File: config.mk
export PLATFORM = ihp-sg13g2
export DESIGN_NAME = axi_lite_demux
export DESIGN_NICKNAME = d
export VERILOG_FILES = /design/src/rtl/axi_lite_pkg.sv /design/src/rtl/axi_lite_addr_decode.sv /design/src/rtl/axi_lite_demux.sv
export SDC_FILE = /design/constraint.sdc
export NUM_CORES = 1
export LEC_CHECK = 0
export BUFFER_PORTS_ARGS = -buffer_cell sg13g2_buf_2
export CAP_MARGIN = 20
export CORE_ASPECT_RATIO = 1.25
export CORE_UTILIZATION = 40
export DETAILED_ROUTE_END_ITERATION = 10
export PLACE_DENSITY = 0.9
export SLEW_MARGIN = 40
export SYNTH_ARGS = -nofsm -noshare
export SYNTH_HDL_FRONTEND = slang
export SYNTH_HIERARCHICAL = 1
export SYNTH_SLANG_ARGS = --single-unit
File: constraint.sdc
create_clock -name aclk -period 1.1 [get_ports aclk]
set_clock_uncertainty 0.1 [all_clocks]
set_input_delay 0.055 -clock aclk [delete_from_list [all_inputs] [get_ports aclk]]
set_output_delay 0.055 -clock aclk [all_outputs]
set_load 0.02 [all_outputs]
File: src/rtl/axi_lite_pkg.sv
// Shared AXI4-Lite response codes and the FSM state types of the demultiplexer.
package axi_lite_pkg;

  localparam logic [1:0] RESP_OKAY   = 2'b00;
  localparam logic [1:0] RESP_EXOKAY = 2'b01;
  localparam logic [1:0] RESP_SLVERR = 2'b10;
  localparam logic [1:0] RESP_DECERR = 2'b11;

  typedef enum logic [1:0] {RD_IDLE, RD_ADDR, RD_DATA, RD_ERR} rd_state_t;
  typedef enum logic [1:0] {WR_IDLE, WR_FWD, WR_RESP, WR_ERR} wr_state_t;

endpackage

File: src/rtl/axi_lite_addr_decode.sv
// Slave select decode: the top address bits name the slave; indices past NUM_SLAVES miss.
module axi_lite_addr_decode #(
  parameter int SEL_BITS   = 2,
  parameter int NUM_SLAVES = 4
) (
  input  logic [SEL_BITS-1:0] addr_hi,
  output logic [SEL_BITS-1:0] idx,
  output logic                hit
);

  localparam logic [SEL_BITS:0] NS = (SEL_BITS+1)'(NUM_SLAVES);

  assign idx = addr_hi;
  assign hit = {1'b0, addr_hi} < NS;

endmodule

File: src/rtl/axi_lite_demux.sv
// 1-to-N AXI4-Lite demultiplexer: independent read and write paths, one outstanding
// transaction each, routed by the top address bits, DECERR answered locally.
module axi_lite_demux
  import axi_lite_pkg::*;
#(
  parameter int ADDR_WIDTH = 12,
  parameter int DATA_WIDTH = 32,
  parameter int NUM_SLAVES = 4,
  parameter int SEL_BITS   = 2,
  localparam int STRB_WIDTH = DATA_WIDTH / 8
) (
  input  logic                             aclk,
  input  logic                             areset,
  input  logic [ADDR_WIDTH-1:0]            s_araddr,
  input  logic                             s_arvalid,
  output logic                             s_arready,
  output logic [DATA_WIDTH-1:0]            s_rdata,
  output logic [1:0]                       s_rresp,
  output logic                             s_rvalid,
  input  logic                             s_rready,
  input  logic [ADDR_WIDTH-1:0]            s_awaddr,
  input  logic                             s_awvalid,
  output logic                             s_awready,
  input  logic [DATA_WIDTH-1:0]            s_wdata,
  input  logic [STRB_WIDTH-1:0]            s_wstrb,
  input  logic                             s_wvalid,
  output logic                             s_wready,
  output logic [1:0]                       s_bresp,
  output logic                             s_bvalid,
  input  logic                             s_bready,
  output logic [NUM_SLAVES*ADDR_WIDTH-1:0] m_araddr,
  output logic [NUM_SLAVES-1:0]            m_arvalid,
  input  logic [NUM_SLAVES-1:0]            m_arready,
  input  logic [NUM_SLAVES*DATA_WIDTH-1:0] m_rdata,
  input  logic [NUM_SLAVES*2-1:0]          m_rresp,
  input  logic [NUM_SLAVES-1:0]            m_rvalid,
  output logic [NUM_SLAVES-1:0]            m_rready,
  output logic [NUM_SLAVES*ADDR_WIDTH-1:0] m_awaddr,
  output logic [NUM_SLAVES-1:0]            m_awvalid,
  input  logic [NUM_SLAVES-1:0]            m_awready,
  output logic [NUM_SLAVES*DATA_WIDTH-1:0] m_wdata,
  output logic [NUM_SLAVES*STRB_WIDTH-1:0] m_wstrb,
  output logic [NUM_SLAVES-1:0]            m_wvalid,
  input  logic [NUM_SLAVES-1:0]            m_wready,
  input  logic [NUM_SLAVES*2-1:0]          m_bresp,
  input  logic [NUM_SLAVES-1:0]            m_bvalid,
  output logic [NUM_SLAVES-1:0]            m_bready
);

  rd_state_t             rd_q, rd_d;
  logic [ADDR_WIDTH-1:0] ar_addr_q, ar_addr_d;
  logic [SEL_BITS-1:0]   ar_idx_q, ar_idx_d;
  logic [SEL_BITS-1:0]   ar_dec_idx;
  logic                  ar_dec_hit;

  wr_state_t             wr_q, wr_d;
  logic                  aw_held_q, aw_held_d, w_held_q, w_held_d;
  logic                  aw_done_q, aw_done_d, w_done_q, w_done_d;
  logic                  aw_hit_q, aw_hit_d;
  logic [ADDR_WIDTH-1:0] aw_addr_q, aw_addr_d;
  logic [SEL_BITS-1:0]   aw_idx_q, aw_idx_d;
  logic [DATA_WIDTH-1:0] wdata_q, wdata_d;
  logic [STRB_WIDTH-1:0] wstrb_q, wstrb_d;
  logic [SEL_BITS-1:0]   aw_dec_idx;
  logic                  aw_dec_hit;

  axi_lite_addr_decode #(.SEL_BITS(SEL_BITS), .NUM_SLAVES(NUM_SLAVES)) u_ar_dec (
    .addr_hi(s_araddr[ADDR_WIDTH-1 -: SEL_BITS]), .idx(ar_dec_idx), .hit(ar_dec_hit)
  );

  axi_lite_addr_decode #(.SEL_BITS(SEL_BITS), .NUM_SLAVES(NUM_SLAVES)) u_aw_dec (
    .addr_hi(s_awaddr[ADDR_WIDTH-1 -: SEL_BITS]), .idx(aw_dec_idx), .hit(aw_dec_hit)
  );

  // Read path. All pass-through muxing keys off the latched index.
  always_comb begin
    rd_d      = rd_q;
    ar_addr_d = ar_addr_q;
    ar_idx_d  = ar_idx_q;
    s_arready = 1'b0;
    s_rvalid  = 1'b0;
    s_rdata   = '0;
    s_rresp   = RESP_OKAY;
    m_arvalid = '0;
    m_araddr  = '0;
    m_rready  = '0;
    case (rd_q)
      RD_IDLE: begin
        s_arready = !areset;
        if (s_arvalid && s_arready) begin
          ar_addr_d = s_araddr;
          ar_idx_d  = ar_dec_idx;
          rd_d      = ar_dec_hit ? RD_ADDR : RD_ERR;
        end
      end
      RD_ADDR: begin
        for (int i = 0; i < NUM_SLAVES; i++) begin
          if (ar_idx_q == SEL_BITS'(i)) begin
            m_arvalid[i]                         = 1'b1;
            m_araddr[i*ADDR_WIDTH +: ADDR_WIDTH] = ar_addr_q;
            if (m_arready[i]) rd_d = RD_DATA;
          end
        end
      end
      RD_DATA: begin
        for (int i = 0; i < NUM_SLAVES; i++) begin
          if (ar_idx_q == SEL_BITS'(i)) begin
            m_rready[i] = s_rready;
            s_rvalid    = m_rvalid[i];
            s_rdata     = m_rdata[i*DATA_WIDTH +: DATA_WIDTH];
            s_rresp     = m_rresp[i*2 +: 2];
            if (m_rvalid[i] && s_rready) rd_d = RD_IDLE;
          end
        end
      end
      RD_ERR: begin
        s_rvalid = 1'b1;
        s_rresp  = RESP_DECERR;
        if (s_rready) rd_d = RD_IDLE;
      end
      default: rd_d = RD_IDLE;
    endcase
  end

  // Write path. AW and W are collected independently in IDLE, then forwarded together.
  always_comb begin
    wr_d      = wr_q;
    aw_held_d = aw_held_q;
    w_held_d  = w_held_q;
    aw_done_d = aw_done_q;
    w_done_d  = w_done_q;
    aw_hit_d  = aw_hit_q;
    aw_addr_d = aw_addr_q;
    aw_idx_d  = aw_idx_q;
    wdata_d   = wdata_q;
    wstrb_d   = wstrb_q;
    s_awready = 1'b0;
    s_wready  = 1'b0;
    s_bvalid  = 1'b0;
    s_bresp   = RESP_OKAY;
    m_awvalid = '0;
    m_awaddr  = '0;
    m_wvalid  = '0;
    m_wdata   = '0;
    m_wstrb   = '0;
    m_bready  = '0;
    case (wr_q)
      WR_IDLE: begin
        s_awready = !areset && !aw_held_q;
        s_wready  = !areset && !w_held_q;
        if (s_awvalid && s_awready) begin
          aw_held_d = 1'b1;
          aw_addr_d = s_awaddr;
          aw_idx_d  = aw_dec_idx;
          aw_hit_d  = aw_dec_hit;
        end
        if (s_wvalid && s_wready) begin
          w_held_d = 1'b1;
          wdata_d  = s_wdata;
          wstrb_d  = s_wstrb;
        end
        if (aw_held_d && w_held_d) begin
          wr_d      = aw_hit_d ? WR_FWD : WR_ERR;
          aw_held_d = 1'b0;
          w_held_d  = 1'b0;
          aw_done_d = 1'b0;
          w_done_d  = 1'b0;
        end
      end
      WR_FWD: begin
        for (int i = 0; i < NUM_SLAVES; i++) begin
          if (aw_idx_q == SEL_BITS'(i)) begin
            m_awvalid[i] = !aw_done_q;
            m_wvalid[i]  = !w_done_q;
            if (!aw_done_q) m_awaddr[i*ADDR_WIDTH +: ADDR_WIDTH] = aw_addr_q;
            if (!w_done_q) begin
              m_wdata[i*DATA_WIDTH +: DATA_WIDTH] = wdata_q;
              m_wstrb[i*STRB_WIDTH +: STRB_WIDTH] = wstrb_q;
            end
            if (!aw_done_q && m_awready[i]) aw_done_d = 1'b1;
            if (!w_done_q && m_wready[i])   w_done_d  = 1'b1;
          end
        end
        if (aw_done_d && w_done_d) wr_d = WR_RESP;
      end
      WR_RESP: begin
        for (int i = 0; i < NUM_SLAVES; i++) begin
          if (aw_idx_q == SEL_BITS'(i)) begin
            m_bready[i] = s_bready;
            s_bvalid    = m_bvalid[i];
            s_bresp     = m_bresp[i*2 +: 2];
            if (m_bvalid[i] && s_bready) wr_d = WR_IDLE;
          end
        end
      end
      WR_ERR: begin
        s_bvalid = 1'b1;
        s_bresp  = RESP_DECERR;
        if (s_bready) wr_d = WR_IDLE;
      end
      default: wr_d = WR_IDLE;
    endcase
  end

  always_ff @(posedge aclk) begin
    if (areset) begin
      rd_q      <= RD_IDLE;
      ar_addr_q <= '0;
      ar_idx_q  <= '0;
      wr_q      <= WR_IDLE;
      aw_held_q <= 1'b0;
      w_held_q  <= 1'b0;
      aw_done_q <= 1'b0;
      w_done_q  <= 1'b0;
      aw_hit_q  <= 1'b0;
      aw_addr_q <= '0;
      aw_idx_q  <= '0;
      wdata_q   <= '0;
      wstrb_q   <= '0;
    end else begin
      rd_q      <= rd_d;
      ar_addr_q <= ar_addr_d;
      ar_idx_q  <= ar_idx_d;
      wr_q      <= wr_d;
      aw_held_q <= aw_held_d;
      w_held_q  <= w_held_d;
      aw_done_q <= aw_done_d;
      w_done_q  <= w_done_d;
      aw_hit_q  <= aw_hit_d;
      aw_addr_q <= aw_addr_d;
      aw_idx_q  <= aw_idx_d;
      wdata_q   <= wdata_d;
      wstrb_q   <= wstrb_d;
    end
  end

endmodule

==> report_table.html, run 1 <==
<table>
<tr><th>Metric</th><th>Value</th></tr>
<tr><th colspan="2">Status</th></tr>
<tr><td>Status</td><td>finished with violations</td></tr>
<tr><td>Violations in the final reports</td><td>fanout limit, setup timing</td></tr>
<tr><th colspan="2">Yosys</th></tr>
<tr><td>Sequential cell area fraction in the yosys report</td><td>30.6%</td></tr>
<tr><td>Synthesized flop and latch total</td><td>73</td></tr>
<tr><td>Leading post-synthesis cells by cell area</td><td>sg13g2_dfrbpq_1, sg13g2_and2_1, sg13g2_mux4_1</td></tr>
<tr><td>Most common flop cell mapped by yosys</td><td>sg13g2_dfrbpq_1</td></tr>
<tr><td>Mapped Area</td><td>between 10000 and 15000 um^2</td></tr>
<tr><td>Mean instance size in the synthesized netlist</td><td>15.5 um^2</td></tr>
<tr><td>Portion of synthesized cell area occupied by the leading cell type</td><td>between 30% and 40%</td></tr>
<tr><td>Cell type with the highest aggregate area in the netlist</td><td>sg13g2_dfrbpq_1</td></tr>
<tr><td>Distinct cell type count of the synthesized netlist</td><td>31</td></tr>
<tr><td>Gate count after technology mapping</td><td>~760</td></tr>
<tr><td>Warning count from the yosys run</td><td>5</td></tr>
<tr><th colspan="2">Timing</th></tr>
<tr><td>Part of the cycle the worst path needs</td><td>138%</td></tr>
<tr><td>Setup repair after global routing missed its margin</td><td>true</td></tr>
<tr><td>Worst-case headroom to the max-slew limit</td><td>between 80% and 90%</td></tr>
<tr><td>Count of endpoints failing setup in the final report</td><td>371</td></tr>
<tr><td>Sum of negative setup slack</td><td>-105460 ps</td></tr>
<tr><td>Actual slew at the worst max-slew pin</td><td>between 200 and 300 ps</td></tr>
<tr><td>Setup WS post-layout</td><td>-420 ps</td></tr>
<tr><td>Time the final worst path needs with I/O delays and setup</td><td>1520 ps</td></tr>
<tr><td>Achievable Freq</td><td>0.658 GHz</td></tr>
<tr><td>Total count of max-transition violations in the final report</td><td>0</td></tr>
<tr><td>Count of endpoints failing hold in the final timing report</td><td>0</td></tr>
<tr><td>Number of max-fanout violations in the final report</td><td>1</td></tr>
<tr><th colspan="2">Final layout</th></tr>
<tr><td>Area growth, synth to finish</td><td>112%</td></tr>
<tr><td>Filler Cells Inserted</td><td>704</td></tr>
<tr><td>Layout Nets</td><td>1814</td></tr>
<tr><td>Share of layout cells above drive strength 1</td><td>55.6%</td></tr>
<tr><td>Non-filler instance count after layout</td><td>1588</td></tr>
<tr><td>Commonest cells after routing, fill and taps aside</td><td>sg13g2_buf_2, sg13g2_buf_8, sg13g2_and2_1</td></tr>
<tr><td>Core utilization of the finished layout</td><td>85.9%</td></tr>
<tr><td>Seq. cell area</td><td>approximately 3600 um^2</td></tr>
<tr><td>Multi-input gate area in the final layout</td><td>7070 um^2</td></tr>
<tr><td>Most common cell after layout, fill and taps aside</td><td>sg13g2_buf_2</td></tr>
<tr><td>Count of inserted antenna diode cells</td><td>0</td></tr>
<tr><th colspan="2">Detailed routing</th></tr>
<tr><td>Number of routed nets with antenna violations</td><td>0</td></tr>
<tr><td>Drt wl/cell</td><td>~45 um</td></tr>
<tr><td>Vias per cell</td><td>6.58</td></tr>
<tr><td>Routed length on Metal2</td><td>32.5 mm</td></tr>
<tr><td>Starting DRC count in detailed routing</td><td>about 1300</td></tr>
<tr><td>Remaining routing DRC violations</td><td>0</td></tr>
<tr><td>DR WL Metal4</td><td>around 12 mm</td></tr>
<tr><td>Router iterations before antenna repair</td><td>5</td></tr>
<tr><td>Total length of routed Metal3 wires</td><td>~27 mm</td></tr>
<tr><td>Final routed wirelength across all metal layers</td><td>70.7 mm</td></tr>
<tr><td>Vias post-DR</td><td>10500</td></tr>
<tr><th colspan="2">Floorplan</th></tr>
<tr><td>Std cell rows</td><td>50</td></tr>
<tr><td>Std-Cell Core Area</td><td>28800 um^2</td></tr>
<tr><td>Tap cells</td><td>0</td></tr>
<tr><td>Die boundary width</td><td>188 um</td></tr>
<tr><td>Effective utilization at floorplan</td><td>40.6%</td></tr>
<tr><td>Count of boundary I/O pins</td><td>532</td></tr>
<tr><td>Chip Height</td><td>226 um</td></tr>
<tr><td>Overall die area</td><td>42400 um^2</td></tr>
<tr><th colspan="2">Worst setup path</th></tr>
<tr><td>Critical path launch point type</td><td>flop</td></tr>
<tr><td>Worst-path maximum fanout</td><td>8</td></tr>
<tr><td>Critical path capture point type</td><td>output pin</td></tr>
<tr><td>Crit path cell chain</td><td>inv_4 &gt; nand2_2 &gt; buf_2 &gt; nor3_2 &gt; buf_8 &gt; buf_16 &gt; and2_1 &gt; buf_8</td></tr>
<tr><td>Crit path buffers/inverters</td><td>5</td></tr>
<tr><td>Critical Path AT</td><td>about 1400 ps</td></tr>
<tr><td>CP delay by family, top</td><td>buffers and inverters</td></tr>
<tr><td>Crit path kind</td><td>flop to output pin</td></tr>
<tr><td>Worst path most repeated cell</td><td>sg13g2_buf_8</td></tr>
<tr><td>Required @ worst endpoint</td><td>940 ps</td></tr>
<tr><td>Critical path's slowest cell</td><td>sg13g2_dfrbpq_2</td></tr>
<tr><td>FF-to-FF setup slack</td><td>-280 ps</td></tr>
<tr><td>Crit-path max cell delay</td><td>200 ps</td></tr>
<tr><th colspan="2">Clocking</th></tr>
<tr><td>Number of clock sinks</td><td>73</td></tr>
<tr><td>CTS tree</td><td>done</td></tr>
<tr><td>Cts bufs inserted</td><td>17</td></tr>
<tr><td>Clock-pin slew on the worst setup and hold paths</td><td>30 ps</td></tr>
<tr><td>Largest buffer count on any clock path</td><td>2</td></tr>
<tr><td>Htree depth</td><td>4</td></tr>
<tr><td>Source-to-sink clock delay at the later pin of the worst-skew pair</td><td>about 290 ps</td></tr>
<tr><td>Root buffer cell</td><td>sg13g2_buf_8</td></tr>
<tr><th colspan="2">Global route</th></tr>
<tr><td>Total grt overflow</td><td>0</td></tr>
<tr><td>Total routing usage reported by global routing</td><td>between 10% and 20%</td></tr>
<tr><td>Via count of the first global-routing pass</td><td>9160</td></tr>
<tr><td>Initial antenna violation count</td><td>0</td></tr>
<tr><td>Maximum number of pins on one net before global-route repair</td><td>17</td></tr>
<tr><td>Global-route wire length before repair</td><td>just over 80 mm</td></tr>
<tr><th colspan="2">Power and ir drop</th></tr>
<tr><td>Power after layout</td><td>0.0113 W</td></tr>
<tr><td>Power density cells</td><td>458 nW/um^2</td></tr>
<tr><td>Maximum resistive drop on vdd</td><td>approximately 12 mV</td></tr>
<tr><td>Static Leak</td><td>690 nW</td></tr>
<tr><th colspan="2">Placement</th></tr>
<tr><td>Total half-perimeter wirelength after legalization and detailed placement</td><td>38.3 mm</td></tr>
<tr><td>Count of input and output buffers</td><td>531</td></tr>
<tr><td>Dpl ws</td><td>-111 ps</td></tr>
<tr><td>Placed cells</td><td>1422</td></tr>
<tr><td>Global placer's final weighted congestion</td><td>0.685</td></tr>
<tr><th colspan="2">Min path</th></tr>
<tr><td>Tightest Hold Check Type</td><td>input pin to flop</td></tr>
<tr><th colspan="2">Job</th></tr>
<tr><td>Max-cap check violation count</td><td>0</td></tr>
</table>
registers in the layout, summed over array words and instances, names as in the netlist, 2 cells and up:
register / flops
wdata_q: 32
ar_addr_q: 12
aw_addr_q: 12
wstrb_q: 4
ar_idx_q: 2
aw_idx_q: 2
rd_q: 2
wr_q: 2
tightest hold or removal path, cell delays in order:
cell and delay, ps:
sg13g2_buf_2 130, sg13g2_buf_1 190, sg13g2_a21oi_2 50
metrics by stage:
step	instance area, um^2	hold WS (ps)
6_report	24700	95.3
5_1_grt	24700	89.8
4_1_cts	21800	87.2
3_5_place_dp	17500	124
3_3_place_gp	17500	121
2_1_floorplan	12200	38.0
Yosys cell counts, types with 3 or more instances:
library cell and count:
sg13g2_a21oi_1 26, sg13g2_a21oi_2 30, sg13g2_a22oi_1 3, sg13g2_and2_1 275
sg13g2_buf_1 16, sg13g2_buf_16 5, sg13g2_buf_2 20, sg13g2_buf_4 15
sg13g2_buf_8 19, sg13g2_dfrbpq_1 73, sg13g2_inv_1 13, sg13g2_mux2_1 21
sg13g2_mux4_1 38, sg13g2_nand2_1 78, sg13g2_nand2_2 32, sg13g2_nand2b_1 7
sg13g2_nand4_1 4, sg13g2_nor2_1 17, sg13g2_nor2b_1 16, sg13g2_nor3_1 13
sg13g2_nor3_2 6, sg13g2_o21ai_1 11, sg13g2_tiehi 3
per-layer routing:
metal   part of all wire, %  vias to the layer above  global-route usage, %
Metal5                 0.15                        -                      0
Metal4                   16                       19                   2.75
Metal3                   38                     1189                   24.2
Metal2                   46                     5104                   46.9
Metal1                    -                     4140                      -
report_power, final:
group          internal [W]  total, W  switching, W
Combinational       0.00218   0.00387       0.00169
Clock               0.00219   0.00327       0.00107
Sequential          0.00393   0.00417      0.000243
timing repair:
| action | CTS | global route |
|---|---|---|
| setup endpoints to repair | 350 | 371 |
| hold buffers | 65 | 0 |
| setup buffers | 45 | 48 |
| pin swaps | 22 | 27 |
| endpoints found under the hold margin | 70 | 0 |
| cloned | 0 | 0 |
| resized for setup | 204 | 292 |
final cells by class:
type	count	share of cell area (%)
sequential	73	14.5
timing repair buffer	812	51.1
clock inverter	7	0.154
tie	75	2.20
multi-input combinational	590	28.6
inverter	14	0.367
clock buffer	17	3.03
logic make-up after synthesis:
| kind of cell | after synthesis | share of synthesized area, % |
|---|---|---|
| AO/OA/AOI/OAI | 74 | 7.35 |
| buffers and inverters | 89 | 10.9 |
| flip-flops | 73 | 30.6 |
| multiplexers | 59 | 15.7 |
| other | 3 | 0.187 |
| AND/OR/NAND/NOR | 457 | 35.3 |
path summary, 6_finish.rpt:
path,startpoint,end,cells after the start
max,wr_q[1],m_wdata[81],8
min,areset,wdata_q[0],3
max reg2reg,wr_q[1],wdata_q[20],8
min reg2reg,aw_addr_q[4],aw_addr_q[4],2
Power figures use the tool's default switching activity.
==> run 2, diff against run 1 <==
CORE_UTILIZATION = 44   (was 40)
PLACE_DENSITY = 0.94   (was 0.9)
clock period = 1.46 ns   (was 1.1 ns; I/O delays follow)
==> report_table.html, run 2 (synthesis gave the netlist of run 1 again) <==
<table>
<tr><th>Metric</th><th>Value</th></tr>
<tr><th colspan="2">Floorplan</th></tr>
<tr><td>Count of boundary I/O pins</td><td>532</td></tr>
<tr><td>Die boundary width</td><td>181 um</td></tr>
<tr><td>Chip Height</td><td>217 um</td></tr>
<tr><td>Tap cells</td><td>0</td></tr>
<tr><td>Std cell rows</td><td>47</td></tr>
<tr><td>Effective utilization at floorplan</td><td>roughly 45%</td></tr>
<tr><td>Overall die area</td><td>39200 um^2</td></tr>
<tr><td>Std-Cell Core Area</td><td>~26000 um^2</td></tr>
<tr><th colspan="2">Clocking</th></tr>
<tr><td>Root buffer cell</td><td>sg13g2_buf_8</td></tr>
<tr><td>Source-to-sink clock delay at the later pin of the worst-skew pair</td><td>300 ps</td></tr>
<tr><td>Largest buffer count on any clock path</td><td>2</td></tr>
<tr><td>Htree depth</td><td>4</td></tr>
<tr><td>Cts bufs inserted</td><td>17</td></tr>
<tr><td>CTS tree</td><td>done</td></tr>
<tr><td>Clock-pin slew on the worst setup and hold paths</td><td>30 ps</td></tr>
<tr><td>Number of clock sinks</td><td>73</td></tr>
<tr><th colspan="2">Global route</th></tr>
<tr><td>Total routing usage reported by global routing</td><td>roughly 18%</td></tr>
<tr><td>Initial antenna violation count</td><td>0</td></tr>
<tr><td>Via count of the first global-routing pass</td><td>8758</td></tr>
<tr><td>Total grt overflow</td><td>0</td></tr>
<tr><td>Global-route wire length before repair</td><td>roughly 77 mm</td></tr>
<tr><td>Maximum number of pins on one net before global-route repair</td><td>17</td></tr>
<tr><th colspan="2">Min path</th></tr>
<tr><td>Tightest Hold Check Type</td><td>input pin to flop</td></tr>
<tr><th colspan="2">Power and ir drop</th></tr>
<tr><td>Static Leak</td><td>roughly 600 nW</td></tr>
<tr><td>Power density cells</td><td>364 nW/um^2</td></tr>
<tr><td>Maximum resistive drop on vdd</td><td>7.14 mV</td></tr>
<tr><th colspan="2">Timing</th></tr>
<tr><td>Total count of max-transition violations in the final report</td><td>0</td></tr>
<tr><td>Tightest hold margin</td><td>90.3 ps</td></tr>
<tr><td>Achievable Freq</td><td>0.630 GHz</td></tr>
<tr><td>Part of the cycle the worst path needs</td><td>109%</td></tr>
<tr><td>Setup repair after global routing missed its margin</td><td>true</td></tr>
<tr><td>Sum of negative setup slack</td><td>-7890 ps</td></tr>
<tr><td>Count of endpoints failing setup in the final report</td><td>between 150 and 200</td></tr>
<tr><td>Setup WS post-layout</td><td>-127 ps</td></tr>
<tr><td>Worst-case headroom to the max-slew limit</td><td>88.5%</td></tr>
<tr><td>Actual slew at the worst max-slew pin</td><td>289 ps</td></tr>
<tr><td>Count of endpoints failing hold in the final timing report</td><td>0</td></tr>
<tr><td>Number of max-fanout violations in the final report</td><td>1</td></tr>
<tr><td>Time the final worst path needs with I/O delays and setup</td><td>1590 ps</td></tr>
<tr><th colspan="2">Final layout</th></tr>
<tr><td>Non-filler instance count after layout</td><td>1544</td></tr>
<tr><td>Most common cell after layout, fill and taps aside</td><td>sg13g2_buf_2</td></tr>
<tr><td>Register with the highest flop count</td><td>wdata_q</td></tr>
<tr><td>Area growth, synth to finish</td><td>86.6%</td></tr>
<tr><td>Count of inserted antenna diode cells</td><td>0</td></tr>
<tr><td>Registers with the most flip-flops</td><td>wdata_q x32, ar_addr_q x12, aw_addr_q x12</td></tr>
<tr><td>Final Cell Area</td><td>21800 um^2</td></tr>
<tr><td>Layout Nets</td><td>approximately 1800</td></tr>
<tr><td>Share of layout cells above drive strength 1</td><td>50.3%</td></tr>
<tr><td>Commonest cells after routing, fill and taps aside</td><td>sg13g2_buf_2, sg13g2_and2_1, sg13g2_buf_8</td></tr>
<tr><td>Number of flip-flops in the largest register</td><td>32</td></tr>
<tr><th colspan="2">Detailed routing</th></tr>
<tr><td>Number of routed nets with antenna violations</td><td>0</td></tr>
<tr><td>Final routed wirelength across all metal layers</td><td>67.7 mm</td></tr>
<tr><td>Starting DRC count in detailed routing</td><td>between 1000 and 1500</td></tr>
<tr><td>Drt wl/cell</td><td>43.8 um</td></tr>
<tr><td>Vias post-DR</td><td>10400</td></tr>
<tr><td>Vias per cell</td><td>6.73</td></tr>
<tr><td>Router iterations before antenna repair</td><td>4</td></tr>
<tr><td>Remaining routing DRC violations</td><td>0</td></tr>
<tr><th colspan="2">Worst setup path</th></tr>
<tr><td>CP delay by family, top</td><td>buffers and inverters</td></tr>
<tr><td>Worst-path maximum fanout</td><td>8</td></tr>
<tr><td>Critical path launch point type</td><td>flop</td></tr>
<tr><td>Critical path's slowest cell</td><td>sg13g2_dfrbpq_2</td></tr>
<tr><td>Required @ worst endpoint</td><td>~1300 ps</td></tr>
<tr><td>Worst path most repeated cell</td><td>sg13g2_buf_8</td></tr>
<tr><td>Critical Path AT</td><td>about 1400 ps</td></tr>
<tr><td>Crit-path max cell delay</td><td>220 ps</td></tr>
<tr><td>Crit path kind</td><td>flop to output pin</td></tr>
<tr><td>Crit path buffers/inverters</td><td>6</td></tr>
<tr><td>Crit path cell chain</td><td>inv_2 &gt; nand2_2 &gt; nor3_2 &gt; buf_8 &gt; buf_8 &gt; buf_8 &gt; buf_16 &gt; and2_1 &gt; buf_8</td></tr>
<tr><td>Critical path capture point type</td><td>output pin</td></tr>
<tr><th colspan="2">Placement</th></tr>
<tr><td>Post-placement cell area</td><td>16800 um^2</td></tr>
<tr><td>Placed cells</td><td>1387</td></tr>
<tr><td>Global placer's final weighted congestion</td><td>0.702</td></tr>
<tr><td>Count of input and output buffers</td><td>approximately 530</td></tr>
<tr><td>Total half-perimeter wirelength after legalization and detailed placement</td><td>37.7 mm</td></tr>
<tr><th colspan="2">Status</th></tr>
<tr><td>Violations in the final reports</td><td>fanout limit, setup timing</td></tr>
<tr><td>Status</td><td>finished with violations</td></tr>
<tr><th colspan="2">Job</th></tr>
<tr><td>Max-cap check violation count</td><td>0</td></tr>
</table>
[run 2: what timing repair did]
action	in CTS	in global routing
gates resized for setup	63	239
gates cloned	0	0
pin swaps	5	17
setup buffers	29	43
hold buffers	65	0
endpoints found under the hold margin	70	0
endpoints found under the setup margin	263	255
[run 2: through the flow]
stage | util, % | total power, W | worst slack (ps)
6_report | 84.6 | 0.00794 | -127
5_1_grt | 84.6 | 0.00808 | -208
4_1_cts | 75.1 | 0.00732 | -40.5
3_5_place_dp | 65.2 | 0.00470 | 73.2
3_3_place_gp | 65.2 | 0.00463 | 140
2_1_floorplan | - | 0.00421 | 185
[run 2: worst register-to-register path: cells and delay by family (launching register included)]
family,cells,stage delay [ps]
and+or+nand+nor,2,280
DFF,1,240
buffers and inverters,3,270
AOI/OAI and AO/OA,2,300
muxes,1,190
[run 2: per-layer routing]
metal   up-vias  global-route usage [%]  routed length (um)
Metal2     5039                    47.3               30200
Metal1     4056                       -                   -
Metal3     1247                    23.8               26000
Metal5        -                       0                 243
Metal4       48                    2.85               11200
[run 2: where the power goes]
part / internal [W] / switching [W] / total, W
Combinational: 0.00116 / 0.00116 / 0.00232
Clock: 0.00165 / 0.000815 / 0.00247
Sequential: 0.00296 / 0.000188 / 0.00315
[run 2: cell type report]
class | count | area [um^2]
Fill cell | 659 | 3960
Inverter | 14 | 85.3
Timing Repair Buffer | 768 | 9840
Clock buffer | 17 | 749
Tie cell | 75 | 544
Sequential cell | 73 | 3590
Multi-Input combinational cell | 590 | 6940
Clock inverter | 7 | 38.1
[run 2: worst paths after layout]
path	start	endpoint	slack (ps)	cells past startpoint
hold reg to reg	wdata_q[24]	wdata_q[24]	250	2
setup reg to reg	aw_idx_q[1]	wr_q[0]	-80	8
hold / removal	areset	rd_q[0]	90	3
setup / recovery	aw_idx_q[0]	m_wdata[86]	-130	9
